==> src/rtl/wb_arb_pkg.sv <==
// Shared types and constants for the Wishbone arbiters.
package wb_arb_pkg;

  localparam int ADDR_W = 32;
  localparam int DATA_W = 32;
  localparam int SEL_W  = DATA_W / 8;

  localparam logic M0 = 1'b0;
  localparam logic M1 = 1'b1;

  typedef enum logic [1:0] {
    IDLE  = 2'd0,
    OWN   = 2'd1,
    TOERR = 2'd2
  } arb_state_e;

endpackage

==> src/rtl/wb_rr_pick.sv <==
// Combinational two-way round-robin picker: one-hot grant, favouring the
// requester that did not win last time.
module wb_rr_pick
  import wb_arb_pkg::*;
(
  input  logic [1:0] req,
  input  logic       last,
  output logic [1:0] grant
);

  // pick winner from request vector and last owner
  always_comb begin
    grant = 2'b00;
    case (req)
      2'b01:   grant = 2'b01;
      2'b10:   grant = 2'b10;
      2'b11:   grant = (last == M0) ? 2'b10 : 2'b01;
      default: grant = 2'b00;
    endcase
  end

endmodule

==> src/rtl/wb_arbiter2.sv <==
// Two-master, one-slave Wishbone arbiter with round-robin ownership per
// cycle and a watchdog that terminates unanswered transfers with err.
module wb_arbiter2
  import wb_arb_pkg::*;
#(
  parameter int TIMEOUT      = 255,
  parameter int DEFAULT_PRIO = 0
) (
  input  logic              i_clk,
  input  logic              i_rst,
  input  logic              m0_cyc,
  input  logic              m0_stb,
  input  logic              m0_we,
  input  logic [ADDR_W-1:0] m0_addr,
  input  logic [SEL_W-1:0]  m0_sel,
  input  logic [DATA_W-1:0] m0_data_wr,
  output logic              m0_ack,
  output logic              m0_err,
  output logic [DATA_W-1:0] m0_data_rd,
  input  logic              m1_cyc,
  input  logic              m1_stb,
  input  logic              m1_we,
  input  logic [ADDR_W-1:0] m1_addr,
  input  logic [SEL_W-1:0]  m1_sel,
  input  logic [DATA_W-1:0] m1_data_wr,
  output logic              m1_ack,
  output logic              m1_err,
  output logic [DATA_W-1:0] m1_data_rd,
  output logic              s_cyc,
  output logic              s_stb,
  output logic              s_we,
  output logic [ADDR_W-1:0] s_addr,
  output logic [SEL_W-1:0]  s_sel,
  output logic [DATA_W-1:0] s_data_wr,
  input  logic              s_ack,
  input  logic              s_err,
  input  logic [DATA_W-1:0] s_data_rd,
  output logic [1:0]        o_grant,
  output logic              o_timeout
);

  localparam int WDOG_W = $clog2(TIMEOUT + 1);
  localparam logic [WDOG_W-1:0] WDOG_MAX  = WDOG_W'(TIMEOUT);
  localparam logic [WDOG_W-1:0] WDOG_FIRE = WDOG_W'(TIMEOUT - 1);
  localparam logic LAST_RST = (DEFAULT_PRIO == 0) ? M1 : M0;

  arb_state_e        state_r, state_s;
  logic [1:0]        grant_r, grant_s, pick_s;
  logic              last_r, last_s;
  logic [WDOG_W-1:0] wdog_r, wdog_s;
  logic              timeout_r, timeout_s;

  logic              g_cyc_s, g_stb_s, g_we_s;
  logic [ADDR_W-1:0] g_addr_s;
  logic [SEL_W-1:0]  g_sel_s;
  logic [DATA_W-1:0] g_data_s;

  wb_rr_pick u_pick (
    .req   ({m1_cyc, m0_cyc}),
    .last  (last_r),
    .grant (pick_s)
  );

  assign g_cyc_s  = grant_r[1] ? m1_cyc     : m0_cyc;
  assign g_stb_s  = grant_r[1] ? m1_stb     : m0_stb;
  assign g_we_s   = grant_r[1] ? m1_we      : m0_we;
  assign g_addr_s = grant_r[1] ? m1_addr    : m0_addr;
  assign g_sel_s  = grant_r[1] ? m1_sel     : m0_sel;
  assign g_data_s = grant_r[1] ? m1_data_wr : m0_data_wr;

  assign o_grant   = grant_r;
  assign o_timeout = timeout_r;

  // next-state, grant, round-robin history and watchdog
  always_comb begin
    state_s   = state_r;
    grant_s   = grant_r;
    last_s    = last_r;
    wdog_s    = wdog_r;
    timeout_s = 1'b0;
    case (state_r)
      IDLE: begin
        wdog_s = '0;
        if (pick_s != 2'b00) begin
          grant_s = pick_s;
          last_s  = pick_s[1];
          state_s = OWN;
        end else begin
          grant_s = 2'b00;
        end
      end
      OWN: begin
        if (!g_cyc_s) begin
          state_s = IDLE;
          grant_s = 2'b00;
          wdog_s  = '0;
        end else if (s_ack || s_err) begin
          // a response on the firing cycle beats the watchdog
          wdog_s = '0;
        end else if (g_stb_s) begin
          if (wdog_r >= WDOG_FIRE) begin
            state_s   = TOERR;
            timeout_s = 1'b1;
            wdog_s    = WDOG_MAX;
          end else begin
            wdog_s = wdog_r + WDOG_W'(1);
          end
        end else begin
          wdog_s = wdog_r;
        end
      end
      TOERR: begin
        state_s = IDLE;
        grant_s = 2'b00;
      end
      default: begin
        state_s = IDLE;
        grant_s = 2'b00;
        wdog_s  = '0;
      end
    endcase
  end

  // state registers with synchronous reset
  always_ff @(posedge i_clk) begin
    if (i_rst) begin
      state_r   <= IDLE;
      grant_r   <= 2'b00;
      last_r    <= LAST_RST;
      wdog_r    <= '0;
      timeout_r <= 1'b0;
    end else begin
      state_r   <= state_s;
      grant_r   <= grant_s;
      last_r    <= last_s;
      wdog_r    <= wdog_s;
      timeout_r <= timeout_s;
    end
  end

  // bus routing between the owning master and the slave
  always_comb begin
    s_cyc      = 1'b0;
    s_stb      = 1'b0;
    s_we       = 1'b0;
    s_addr     = '0;
    s_sel      = '0;
    s_data_wr  = '0;
    m0_ack     = 1'b0;
    m0_err     = 1'b0;
    m0_data_rd = '0;
    m1_ack     = 1'b0;
    m1_err     = 1'b0;
    m1_data_rd = '0;
    case (state_r)
      OWN: begin
        s_cyc     = g_cyc_s;
        s_stb     = g_stb_s;
        s_we      = g_we_s;
        s_addr    = g_addr_s;
        s_sel     = g_sel_s;
        s_data_wr = g_data_s;
        if (grant_r[1]) begin
          m1_ack     = s_ack;
          m1_err     = s_err;
          m1_data_rd = s_data_rd;
        end else begin
          m0_ack     = s_ack;
          m0_err     = s_err;
          m0_data_rd = s_data_rd;
        end
      end
      TOERR: begin
        if (grant_r[1]) begin
          m1_err = 1'b1;
        end else begin
          m0_err = 1'b1;
        end
      end
      default: begin
        s_cyc = 1'b0;
      end
    endcase
  end

endmodule

==> config.mk <==
export PLATFORM = asap7
export DESIGN_NAME = wb_arbiter2
export DESIGN_NICKNAME = d
export VERILOG_FILES = /design/src/rtl/wb_arb_pkg.sv /design/src/rtl/wb_rr_pick.sv /design/src/rtl/wb_arbiter2.sv
export SDC_FILE = /design/constraint.sdc
export NUM_CORES = 1
export LEC_CHECK = 0
export ABC_CLOCK_PERIOD_IN_PS = 1010
export BUFFER_PORTS_ARGS = -buffer_cell BUFx4_ASAP7_75t_R
export CAP_MARGIN = 15
export CORE_MARGIN = 1
export CORE_UTILIZATION = 36
export CORNER = WC
export CTS_CLUSTER_SIZE = 10
export DETAILED_ROUTE_END_ITERATION = 8
export HOLD_SLACK_MARGIN = 5.0
export PLACE_DENSITY = 0.86
export SLEW_MARGIN = 5
export SYNTH_ARGS = -nofsm -noshare
export SYNTH_HDL_FRONTEND = slang
export SYNTH_HIERARCHICAL = 1
export SYNTH_MINIMUM_KEEP_SIZE = 0
export SYNTH_SLANG_ARGS = --single-unit
==> constraint.sdc <==
# times in ps, capacitances in fF
create_clock -name i_clk -period 1010 [get_ports i_clk]
set_input_delay 0 -clock i_clk [delete_from_list [all_inputs] [get_ports i_clk]]
set_output_delay 0 -clock i_clk [all_outputs]
set_load 2 [all_outputs]
Word-level counts from Yosys, hierarchy flattened:

Cells that the tools add are included.

* add/subtract/negate cells: 1
* $lt $le $gt $ge: 1
* equality and inequality tests: 11
* muxes and demuxes: 43
* bitwise logic cells: 4
* reductions and logical operators: 7

Operator list (number)
* 32-bit two-way mux: 8
* 8-bit two-way mux: 4
* 2-bit two-way mux: 8
* 8-bit case mux with 2 select lines: 1
* 1-bit two-way mux: 15
* 3-bit inequality test, second input constant: 3
* 8-bit by 1-bit adder with 8-bit output, second input constant: 1
* 8-bit >= comparator, second input constant: 1
* 4-bit two-way mux: 2
* 2-bit case mux with 2 select lines: 2
* 2-bit equality test, second input constant: 3
* 2-bit case mux with 3 select lines: 1
* 5-bit OR reduction: 1
* 2-bit by 1-bit equality test with 1-bit output, second input constant: 2
* 2-bit inequality test, second input constant: 2
* 4-bit inequality test, second input constant: 1
* 1-bit inverter: 4
* 1-bit case mux with 2 select lines: 2
* 2-bit AND reduction: 2
* 4-bit AND reduction: 1
* 2-bit logical NOT: 1
* 2-bit nonzero test: 1
* 1-bit logical OR: 1

* register bits after elaboration: 14
* word-level logic and storage cells: 72

Logic depth before layout (Yosys ltp):

Gate-level depths: netlist of the first run.

* word-level depth: 6
* gate-level depth with buffers: 7
* gate-level depth less buffers: 6

Modules after synthesis:

Netlist of the first run, hierarchy kept.

Modules (own cells, without submodules)
* wb_arbiter2: times used 1, cells each 260, area an instance 29.116 um^2
* wb_rr_pick: times used 1, cells each 3, area an instance 0.277 um^2

Worst setup path before layout of the first run:

Ideal clock, no wire load.

* path kind: register to register
* start point: register grant_r[1] (netlist: o_grant[1])
* end point: register wdog_r[7]
* setup time: 26.8 ps
* arrival: 356.4 ps
* required time: 983.2 ps
* setup slack: 626.8 ps
* stages on the path, launching flop included: 7
* path buffers: 1
* period minus slack after synthesis: 383.2 ps
* path through: DFFHQNx1 -> INVx4 -> AO21x2 -> OA31x2 -> AND3x1 -> OA211x2 -> BUFx6f

* word-level cells in the longest chain between the ends: 3
* elaborated cells on any way between the ends: 6

RTL lines
* from (decl): line wb_arbiter2.sv:48 `logic [1:0] grant_r, grant_s, pick_s;`
* from (signal assigned): line wb_arbiter2.sv:134 `grant_r <= grant_s;`
* 1-bit two-way mux (on tied branches): line wb_arbiter2.sv:64, wb_arbiter2.sv:65
* 4-bit inequality test (no line) / 8-bit two-way mux (equally long branches)
* 2-bit AND reduction (no line) / 8-bit case mux with 2 select lines (equally long branches)
* to (signal assigned): line wb_arbiter2.sv:136 `wdog_r <= wdog_s;`
* to (decl): line wb_arbiter2.sv:50 `logic [WDOG_W-1:0] wdog_r, wdog_s;`

Several ways; a longest one is shown, not always the timed one.
A chain may end at the register's enable or synchronous reset.

Final worst setup path of the first run:

* start point: register state_r[0]
* end point: output port s_sel[3]

* word-level cells in the longest chain between the ends: 2

RTL lines
* from (decl): line wb_arbiter2.sv:47 `arb_state_e state_r, state_s;`
* from (signal assigned): line wb_arbiter2.sv:133 `state_r <= state_s;`
* 2-bit by 1-bit equality test with 1-bit output: line wb_arbiter2.sv:155 `case (state_r)`
* 4-bit two-way mux: line wb_arbiter2.sv:155
* to (decl): line wb_arbiter2.sv:33 `output logic [SEL_W-1:0] s_sel,`

No other way between the ends.

==> key figures, run 1 <==
Run status
  • Result of the run: finished clean

Synth
  • Number of synthesized register bits: 14
  • Yosys top cell area share: 0.308
  • Yosys warning total: 33
  • Commonest cells in the synthesized netlist: AND2x2 (73), AO22x1 (69), BUFx2 (22)
  • Syn nets: between 400 and 500
  • Cell types with the largest area share after synthesis: AO22x1 (31%), AND2x2 (22%), DFFHQNx1 (14%), NOR2x1 (6.0%), BUFx2 (5.5%)
  • Most common flop cell mapped by yosys: DFFHQNx1
  • Mean instance size in the synthesized netlist: ~0.11 um^2
  • Fraction of registers with async set or reset after synthesis: 0
  • Count of unique library cells instantiated by Yosys: 30
  • Register area share after synthesis: 0.139
  • Post-Syn Area: between 20 and 30 um^2
  • Most repeated cell in the gate-level netlist after synthesis: AND2x2
  • Biggest area consumer among synthesized cells: AO22x1
  • Synthesized instance count: 263

Global routing
  • Global routing usage summed across all routing layers: 0.155
  • Maximum number of pins on one net before global-route repair: 76
  • Wire length of the first global-routing pass: ~2300 um
  • Via count of the first global-routing pass: between 3k and 4k
  • Total congestion overflow: 0

Placed design
  • Number of placed instances with taps included: about 630
  • Detailed-placement wirelength estimate: 1410 um
  • Total of buffers placed on input and output ports: between 300 and 400
  • Routability congestion estimate from global placement: 0.614

STA
  • Clock skew: between 5 and 6 ps
  • Post-route clock period utilization: 0.623
  • Hold violation count in the final report: 0
  • RSZ-0062 raised after global routing: no
  • Setup Total Neg Slack: 0 ps
  • Final period demand of the worst path: ~630 ps
  • Peak Freq: roughly 1600 MHz
  • Number of failing setup endpoints in the final timing report: 0
  • Worst-case hold slack: 8.15 ps
  • Slew @ Worst Pin: 262 ps
  • Total count of max-transition violations in the final report: 0
  • Worst slew slack as a fraction of its limit: 0.182

Clock network
  • Number of clock buffers inserted by TritonCTS: 3
  • H-Tree Level Count: 1
  • Maximum count of clock buffers along a single path: 2
  • CTS root buffer: BUFx2
  • Source-to-sink clock delay at the later pin of the worst-skew pair: approximately 65 ps
  • Number of clock sinks: 14
  • Resized cells post-CTS: 0
  • Clock tree from TritonCTS: built
  • Clock transition at the register clock pins on the worst setup and hold paths after CTS: 41 ps

Finish
  • Net count, final: approximately 750
  • Non-filler instance count after layout: roughly 640
  • Number of diodes added for antenna fixing: 0
  • Ratio of cells with drive above 1 in the final layout: 0.760
  • Area growth from synthesis to final layout: 115%

Detailed routing
  • Initial DRC Count: ~120
  • Residual antenna-violating net count after detailed routing: 0
  • Total number of vias: ~4.2k
  • Detailed-routing iteration count for the pre-antenna-repair pass: 3
  • Wire per inst: 2.55 um
  • Wl on M2: about 500 um
  • Detailed-routed wire length on M4: about 290 um
  • Routed wl M3: between 600 and 700 um
  • Via count normalized by instance count: between 6 and 7
  • DRC Markers: 0
  • Overall routed net length: around 1600 um

Die
  • I/O pin count: 320
  • Core box area: between 70 and 80 um^2
  • Die outline width: between 10 and 15 um
  • Die ar.: 122 um^2
  • Count of standard-cell rows: 33
  • Die H: around 11 um
  • Starting density of the core: 0.368

Critical path
  • Data arrival at the endpoint of the critical path: between 600 and 700 ps
  • Nature of the critical path startpoint: flop
  • Crit Path Category: flop to primary output
  • Element type at the critical path end: primary output
  • Biggest fanout along the worst timing path: 75
  • Worst EP required: between 1000 and 1500 ps

Power
  • Net switching share of the total power: 0.315
  • Comb pwr share: 0.702
  • Net switching component of the power: between 0.02 and 0.025 mW
  • Pwr Density: 1170 mW/mm^2
  • Share of total power in sequential cells: 0.186
  • Internal Pwr Total: around 0.049 mW
  • Portion of total power attributed to the clock network: 0.112
  • Maximum vdd drop: between 0.4 and 0.5 mV
  • Leakage power: approximately 1200 nW

Flow run
  • Number of max-cap violations: 0

Worst hold path
  • Min-Delay Path Class: primary input to flop
-- worst max-delay path, cell delays in order, from the launching register on --
cell and delay [ps]:
DFFHQNx1 109, INVx1 36, AND3x1 136, BUFx3 148, AO22x1 78, BUFx4 42
-- power groups by stage --
| stage | Clock (mW) | Combinational [mW] | Sequential (mW) |
|---|---|---|---|
| after floorplan | 0 | 0.0200 | 0.0142 |
| after global placement | 0 | 0.0510 | 0.0143 |
| after detailed placement | 0 | 0.0513 | 0.0143 |
| after CTS | 0.00830 | 0.0519 | 0.0137 |
| after global routing | 0.00868 | 0.0536 | 0.0138 |
| final | 0.00827 | 0.0517 | 0.0137 |
-- cell families after synthesis --
logic type | share of synthesized area
DFF | 0.139
buffers and inverters | 0.0833
and+or+nand+nor | 0.344
xor gates and xnor gates | 0.00546
AOI/OAI and AO/OA | 0.428
-- per-layer routing --
layer  part of all wire  track usage  vias up
M7                    0            0        -
M1                    -            -     1569
M2                 0.31        0.310     1930
M6                    0            0        0
M5                 0.12       0.0918        2
M3                 0.39        0.263      462
M4                 0.18        0.105      222
-- state kept, by name, summed over array words and instances, names as in the netlist --
| register | cells |
|---|---|
| state_r | 2 |
| last_r | 1 |
| o_grant | 2 |
| wdog_r | 8 |
| o_timeout | 1 |
-- what timing repair did --
action / CTS / global route
setup endpoints to repair: 0 / 0
hold buffers: 7 / 0
setup buffers: 0 / 0
hold endpoints to repair: 12 / 0
-- per-stage QoR --
stage	setup slack [ps]	power, mW	cell area (um^2)	utilization
final	381	0.0737	63.1	0.790
after detailed placement	473	0.0656	62.3	0.780
after global placement	481	0.0653	62.3	0.780
after global routing	353	0.0760	63.1	0.790
after CTS	393	0.0739	63.1	0.790
after floorplan	627	0.0342	29.4	-
-- final timing paths --
kind / startpoint / endpoint / slack, ps / depth (start not counted)
max: state_r[0]$_SDFFE_PP0P_ / s_sel[3] / 381 / 5
min: s_err / o_timeout$_SDFF_PP0_ / 8 / 3
min reg2reg: o_grant[0]$_SDFFE_PP0P_ / o_grant[0]$_SDFFE_PP0P_ / 106 / 2
max reg2reg: o_grant[1]$_SDFFE_PP0P_ / o_grant[1]$_SDFFE_PP0P_ / 599 / 5
-- placed cells by master, fill, tap and decap left out, types with 2 or more instances in the layout --
master      n
AND5x1      2
NOR2x1     20
AND3x1      4
INVx1       8
NAND2x1     3
BUFx2      12
AO22x1     69
OA31x2      2
OA21x2     14
AO21x1      4
OR3x1       3
AOI21x1     4
DFFHQNx1   14
BUFx4     319
AND2x2     73
AO21x2      2
OR4x1       2
AND2x4      2
INVx2       3
-- layout make-up --
type,instances,area [um^2]
Sequential cell,14,4.08
Timing Repair Buffer,329,33.3
Multi-Input combinational cell,213,22.9
Fill cell,452,16.8
Clock buffer,4,0.335
Tap cell,66,1.92
Inverter,12,0.612
No activity file was read; power rests on OpenSTA's default activity.
==> run 2, diff against run 1 <==
--- a/config.mk
+++ b/config.mk
@@ -5,16 +5,16 @@
 export SDC_FILE = /design/constraint.sdc
 export NUM_CORES = 1
 export LEC_CHECK = 0
-export ABC_CLOCK_PERIOD_IN_PS = 1010
+export ABC_CLOCK_PERIOD_IN_PS = 550
 export BUFFER_PORTS_ARGS = -buffer_cell BUFx4_ASAP7_75t_R
 export CAP_MARGIN = 15
 export CORE_MARGIN = 1
-export CORE_UTILIZATION = 36
+export CORE_UTILIZATION = 30
 export CORNER = WC
 export CTS_CLUSTER_SIZE = 10
 export DETAILED_ROUTE_END_ITERATION = 8
 export HOLD_SLACK_MARGIN = 5.0
-export PLACE_DENSITY = 0.86
+export PLACE_DENSITY = 0.77
 export SLEW_MARGIN = 5
 export SYNTH_ARGS = -nofsm -noshare
 export SYNTH_HDL_FRONTEND = slang
==> constraint.sdc (replaced) <==
# times in ps, capacitances in fF
create_clock -name i_clk -period 550 [get_ports i_clk]
set_input_delay 0 -clock i_clk [delete_from_list [all_inputs] [get_ports i_clk]]
set_output_delay 0 -clock i_clk [all_outputs]
set_load 2 [all_outputs]
==> run 2 against run 1 <==
Via count decreased by 0.33%. Cell area increased by 0.53%. First-iteration DRC count decreased by 24%. Wire length decreased by 3.1%. Register-to-register slack got worse by 440 ps. Core utilization decreased by 13 points. Combinational power increased by 81%. Clock power increased by 86%.
==> key figures, run 2 (same netlist as run 1, synthesis figures left out) <==
Critical path
  • Critical path endpoint: s_we
  • Critical Path Stages: 5
  • Number of buffers and inverters on the critical path: 3
  • Cell Chain, Critical Path: INVx1 -> AND3x1 -> BUFx2 -> AO22x1 -> BUFx4
  • Worst EP required: ~550 ps
  • R2R Setup Slk: between 150 and 200 ps
  • Nature of the critical path startpoint: flop
  • Max stage delay on crit path: 112 ps
  • Origin of the worst setup path: state_r[0]$_SDFFE_PP0P_
  • Crit Path Category: flop to primary output
  • Number of cell instances on the worst register-to-register path: 5
  • Origin of the critical flop-to-flop path: o_grant[1]$_SDFFE_PP0P_
  • Crit-path leading delay family: buffers and inverters
  • Data arrival at the endpoint of the critical path: 508 ps
  • Crit-path slowest cell: DFFHQNx1
  • Biggest fanout along the worst timing path: just under 50
  • Element type at the critical path end: primary output
  • Endpoint of the worst register-to-register path: wdog_r[7]$_SDFFE_PP0P_

Power
  • Internal Pwr Total: a little over 0.09 mW
  • Comb pwr share: 0.698
  • Net switching component of the power: between 0.04 and 0.05 mW
  • Pwr Density: about 2100 mW/mm^2
  • Post-layout total power: roughly 0.13 mW
  • Maximum vdd drop: between 0.7 and 0.8 mV
  • Share of total power in sequential cells: 0.187
  • Portion of total power attributed to the clock network: 0.114
  • Net switching share of the total power: 0.317
  • Leakage power: 1160 nW

Global routing
  • Wire length of the first global-routing pass: 2230 um
  • Total congestion overflow: 0
  • Maximum number of pins on one net before global-route repair: between 50 and 60
  • Via count of the first global-routing pass: approximately 4.0k
  • Global routing usage summed across all routing layers: 0.127

STA
  • Peak Freq: 1970 MHz
  • Hold violation count in the final report: 0
  • Setup Total Neg Slack: 0 ps
  • RSZ-0062 raised after global routing: no
  • Number of failing setup endpoints in the final timing report: 0
  • Worst slew slack as a fraction of its limit: 0.277
  • Post-route clock period utilization: 0.923
  • Final period demand of the worst path: between 500 and 600 ps
  • Worst-case hold slack: between 15 and 20 ps
  • Slew @ Worst Pin: 231 ps
  • Total count of max-transition violations in the final report: 0
  • Clock skew: 6.94 ps

Finish
  • Net count, final: roughly 750
  • Core occupancy in the finished layout: 0.664
  • Number of diodes added for antenna fixing: 0
  • Most flops, register: wdog_r
  • Number of flip-flops under the largest register name: 8
  • Ratio of cells with drive above 1 in the final layout: 0.761
  • Most frequent standard cell in the layout excluding fill and tap cells: BUFx4
  • Area growth from synthesis to final layout: 116%
  • Most frequent cells in the layout: BUFx4 (319), AND2x2 (73), AO22x1 (69)
  • Non-filler instance count after layout: between 600 and 700

Detailed routing
  • DRC Markers: 0
  • Overall routed net length: 1570 um
  • Initial DRC Count: 90
  • Residual antenna-violating net count after detailed routing: 0
  • Via count normalized by instance count: 6.46
  • Detailed-routing iteration count for the pre-antenna-repair pass: 2
  • Total number of vias: about 4.2k
  • Wire per inst: 2.44 um

Placed design
  • Total of buffers placed on input and output ports: 319
  • Routability congestion estimate from global placement: ~0.59
  • Detailed-placement wirelength estimate: 1370 um
  • Number of placed instances with taps included: 634

Die
  • Die H: ~12 um
  • Core box area: about 96 um^2
  • Starting density of the core: 0.308
  • Count of standard-cell rows: 36
  • Die ar.: 142 um^2
  • Die outline width: 11.9 um
  • I/O pin count: between 300 and 400

Clock network
  • Clock transition at the register clock pins on the worst setup and hold paths after CTS: between 40 and 50 ps
  • Clock tree from TritonCTS: built
  • Source-to-sink clock delay at the later pin of the worst-skew pair: between 60 and 70 ps
  • H-Tree Level Count: 1
  • CTS root buffer: BUFx2
  • Number of clock sinks: 14
  • Number of clock buffers inserted by TritonCTS: 3
  • Resized cells post-CTS: 0
  • Maximum count of clock buffers along a single path: 2

Worst hold path
  • Min-Delay Path Class: primary input to flop

Run status
  • Result of the run: finished clean

Flow run
  • Number of max-cap violations: 0
[run 2: cell types whose count changed in the layout (fill, tap and decap cells not counted)]
cell	change
BUFx3	+1
BUFx2	+1
[run 2: per-layer routing]
metal	part of all wire	global-route usage	vias up	routed length, um
M1	-	-	1573	-
M2	0.30	0.240	1971	473
M3	0.40	0.228	410	626
M4	0.15	0.0763	217	243
M5	0.15	0.0854	0	230
M6	0	0	0	0
M7	0	0	-	0
[run 2: cell type report]
type	count	area, um^2
Fill cell	526	32.1
Tap cell	72	2.10
Sequential cell	14	4.08
Timing Repair Buffer	331	33.5
Inverter	12	0.612
Multi-Input combinational cell	213	22.9
Clock buffer	4	0.335
[run 2: timing repair]
action | CTS | global route
hold endpoints to repair | 13 | 0
hold buffers | 8 | 0
setup buffers | 0 | 0
setup endpoints to repair | 0 | 0
[run 2: power groups by stage]
stage          Clock, mW  Sequential, mW  Combinational, mW
2_1_floorplan          0          0.0261             0.0364
3_3_place_gp           0          0.0261             0.0929
3_5_place_dp           0          0.0262             0.0934
4_1_cts           0.0153          0.0252             0.0943
5_1_grt           0.0163          0.0252             0.0975
6_report          0.0154          0.0252             0.0938
[run 2: stage by stage]
| step | setup slack, ps | cell area [um^2] |
|---|---|---|
| after floorplan | 167 | 29.4 |
| after global placement | 147 | 62.5 |
| after detailed placement | 137 | 62.5 |
| after CTS | 54.0 | 63.5 |
| after global routing | 22.8 | 63.5 |
| final | 42.2 | 63.5 |
[run 2: worst min-delay path, cell delays in order]
cell and delay [ps]:
BUFx2 19, BUFx4 33, AOI21x1 19, AO221x1 40
[run 2: worst min-delay path by stage]
| stage | start | endpoint | slack (ps) | depth (start not counted) |
|---|---|---|---|---|
| after floorplan | i_rst | o_grant[0]$_SDFFE_PP0P_ | -5 | 1 |
| after global placement | i_rst | o_grant[0]$_SDFFE_PP0P_ | 37 | 2 |
| after detailed placement | i_rst | o_grant[0]$_SDFFE_PP0P_ | 38 | 2 |
| after CTS | m0_cyc | last_r$_SDFFE_PP1P_ | 19 | 4 |
| after global routing | m0_cyc | last_r$_SDFFE_PP1P_ | 17 | 4 |
| final | m0_cyc | last_r$_SDFFE_PP1P_ | 20 | 4 |
==> run 3, diff against run 2 <==
--- a/config.mk
+++ b/config.mk
@@ -14,6 +14,7 @@
 export CTS_CLUSTER_SIZE = 10
 export DETAILED_ROUTE_END_ITERATION = 8
 export HOLD_SLACK_MARGIN = 5.0
+export MAX_ROUTING_LAYER = M5
 export PLACE_DENSITY = 0.77
 export SLEW_MARGIN = 5
 export SYNTH_ARGS = -nofsm -noshare
==> run 3 against run 2 <==
Cell area unchanged. Clock skew down 0.14 ps. Flip-flop and latch count did not move. Via count down 0.36%. Maximum frequency increased by 2.1%. First-iteration DRC count is 5.6% higher. Clock power barely moved. Non-clock buffer count stayed put. Critical endpoint is now s_addr[14]. Highest routed layer unchanged.
==> key figures, run 3 (same netlist as run 1, synthesis figures left out) <==
Run status
  • Result of the run: finished clean

Die
  • Core box area: ~96 um^2
  • Count of standard-cell rows: 36
  • I/O pin count: 320
  • Die outline width: about 12 um
  • Die ar.: around 140 um^2
  • Starting density of the core: 0.308
  • Die H: around 12 um

Clock network
  • Hold-fix buffer count after cts: 6
  • Number of buffers inserted by post-CTS setup repair: 0
  • Maximum count of clock buffers along a single path: 2
  • Source-to-sink clock delay at the later pin of the worst-skew pair: 66 ps
  • H-Tree Level Count: 1
  • Number of clock buffers inserted by TritonCTS: 3
  • Clock tree from TritonCTS: built
  • Number of clock sinks: 14
  • CTS root buffer: BUFx2
  • Resized cells post-CTS: 0
  • Clock transition at the register clock pins on the worst setup and hold paths after CTS: roughly 45 ps

Global routing
  • Via count of the first global-routing pass: 3783
  • Global routing usage summed across all routing layers: 0.161
  • Total congestion overflow: 0
  • Wire length of the first global-routing pass: 2170 um
  • Maximum number of pins on one net before global-route repair: between 50 and 60

Critical path
  • Crit Path Category: flop to primary output
  • Critical path endpoint: s_addr[14]
  • Element type at the critical path end: primary output
  • Biggest fanout along the worst timing path: between 40 and 50
  • Critical Path Stages: 5
  • Max stage delay on crit path: 111 ps
  • Number of buffers and inverters on the critical path: 3
  • Crit-path slowest cell: DFFHQNx1
  • R2R Setup Slk: approximately 160 ps
  • Data arrival at the endpoint of the critical path: about 500 ps
  • Nature of the critical path startpoint: flop
  • Endpoint of the worst register-to-register path: wdog_r[7]$_SDFFE_PP0P_
  • Number of cell instances on the worst register-to-register path: 5
  • Worst EP required: between 500 and 600 ps
  • Crit-path leading delay family: buffers and inverters
  • Origin of the worst setup path: state_r[0]$_SDFFE_PP0P_
  • Origin of the critical flop-to-flop path: o_grant[1]$_SDFFE_PP0P_
  • Cell Chain, Critical Path: INVx1 -> AND3x1 -> BUFx2 -> AO22x1 -> BUFx4

Flow run
  • Number of max-cap violations: 0

Finish
  • Ratio of cells with drive above 1 in the final layout: 0.761
  • Most flops, register: wdog_r
  • Number of diodes added for antenna fixing: 0
  • Most frequent standard cell in the layout excluding fill and tap cells: BUFx4
  • Non-filler instance count after layout: 646
  • Most frequent cells in the layout: BUFx4 (319), AND2x2 (73), AO22x1 (69)
  • Net count, final: between 700 and 800
  • Number of flip-flops under the largest register name: 8
  • Area growth from synthesis to final layout: 116%

Placed design
  • Routability congestion estimate from global placement: approximately 0.66
  • Total of buffers placed on input and output ports: 319
  • Number of placed instances with taps included: around 630
  • Detailed-placement wirelength estimate: around 1400 um

Detailed routing
  • Initial DRC Count: 95
  • Residual antenna-violating net count after detailed routing: 0
  • Detailed-routing iteration count for the pre-antenna-repair pass: 3
  • DRC Markers: 0
  • Overall routed net length: around 1600 um
  • Via count normalized by instance count: between 6 and 7
  • Wire per inst: between 2 and 2.5 um
  • Total number of vias: roughly 4.2k

Power
  • Maximum vdd drop: between 1 and 1.5 mV
  • Leakage power: about 1200 nW
  • Pwr Density: around 2100 mW/mm^2

STA
  • Peak Freq: 2010 MHz
  • Post-route clock period utilization: 0.904
  • Clock skew: around 6.8 ps
  • Number of failing setup endpoints in the final timing report: 0
  • Worst slew slack as a fraction of its limit: 0.321
  • Total count of max-transition violations in the final report: 0
  • Final period demand of the worst path: 497 ps
  • Hold violation count in the final report: 0
  • RSZ-0062 raised after global routing: no
  • Slew @ Worst Pin: 217 ps
  • Setup Total Neg Slack: 0 ps

Worst hold path
  • Min-Delay Path Class: primary input to flop
  • Hold path startpoint: m0_cyc
[run 3: worst min path at each step]
stage | to | slack, ps | cells after the start
after floorplan | o_grant[0]$_SDFFE_PP0P_ | -5 | 1
after CTS | o_grant[1]$_SDFFE_PP0P_ | 6 | 3
after global routing | last_r$_SDFFE_PP1P_ | 21 | 4
after global placement | o_grant[0]$_SDFFE_PP0P_ | 37 | 2
after detailed placement | o_grant[0]$_SDFFE_PP0P_ | 38 | 2
final | last_r$_SDFFE_PP1P_ | 24 | 4
[run 3: worst reg2reg max path: stages, from the launching register on]
cell      delay (ps)
DFFHQNx1         126
INVx4             33
AO21x2            49
OA31x2            74
AND3x1            48
OA211x2           38
[run 3: area by class of cell]
type	instances	area, um^2
Tap cell	72	2.10
Inverter	12	0.612
Fill cell	539	32.1
Clock buffer	4	0.335
Multi-Input combinational cell	213	22.9
Timing Repair Buffer	331	33.5
Sequential cell	14	4.08
[run 3: power by group]
group / leakage (nW) / internal [mW] / switching [mW]
sequential: 36.7 / 0.0244 / 0.000743
combinational: 1120 / 0.0592 / 0.0333
clock: 4.71 / 0.00694 / 0.00826
total: 1160 / 0.0906 / 0.0423
[run 3: per-layer routing]
metal / vias up / wire length (um) / track usage
M6: 0 / 0 / -
M7: - / 0 / -
M2: 1937 / 490 / 0.249
M5: 0 / 227 / 0.0860
M1: 1573 / - / -
M3: 424 / 621 / 0.216
M4: 222 / 232 / 0.0622
[run 3: through the flow]
step / instance area [um^2] / util / worst slack [ps] / hold slack [ps] / total power [mW]
5_1_grt: 63.5 / 0.664 / 31.3 / 21.4 / 0.139
3_5_place_dp: 62.5 / 0.655 / 142 / 37.8 / 0.119
4_1_cts: 63.3 / 0.663 / 61.8 / 6.09 / 0.134
6_report: 63.5 / 0.664 / 52.8 / 23.6 / 0.134
3_3_place_gp: 62.5 / 0.655 / 147 / 36.9 / 0.119
2_1_floorplan: 29.4 / - / 167 / -5.14 / 0.0625
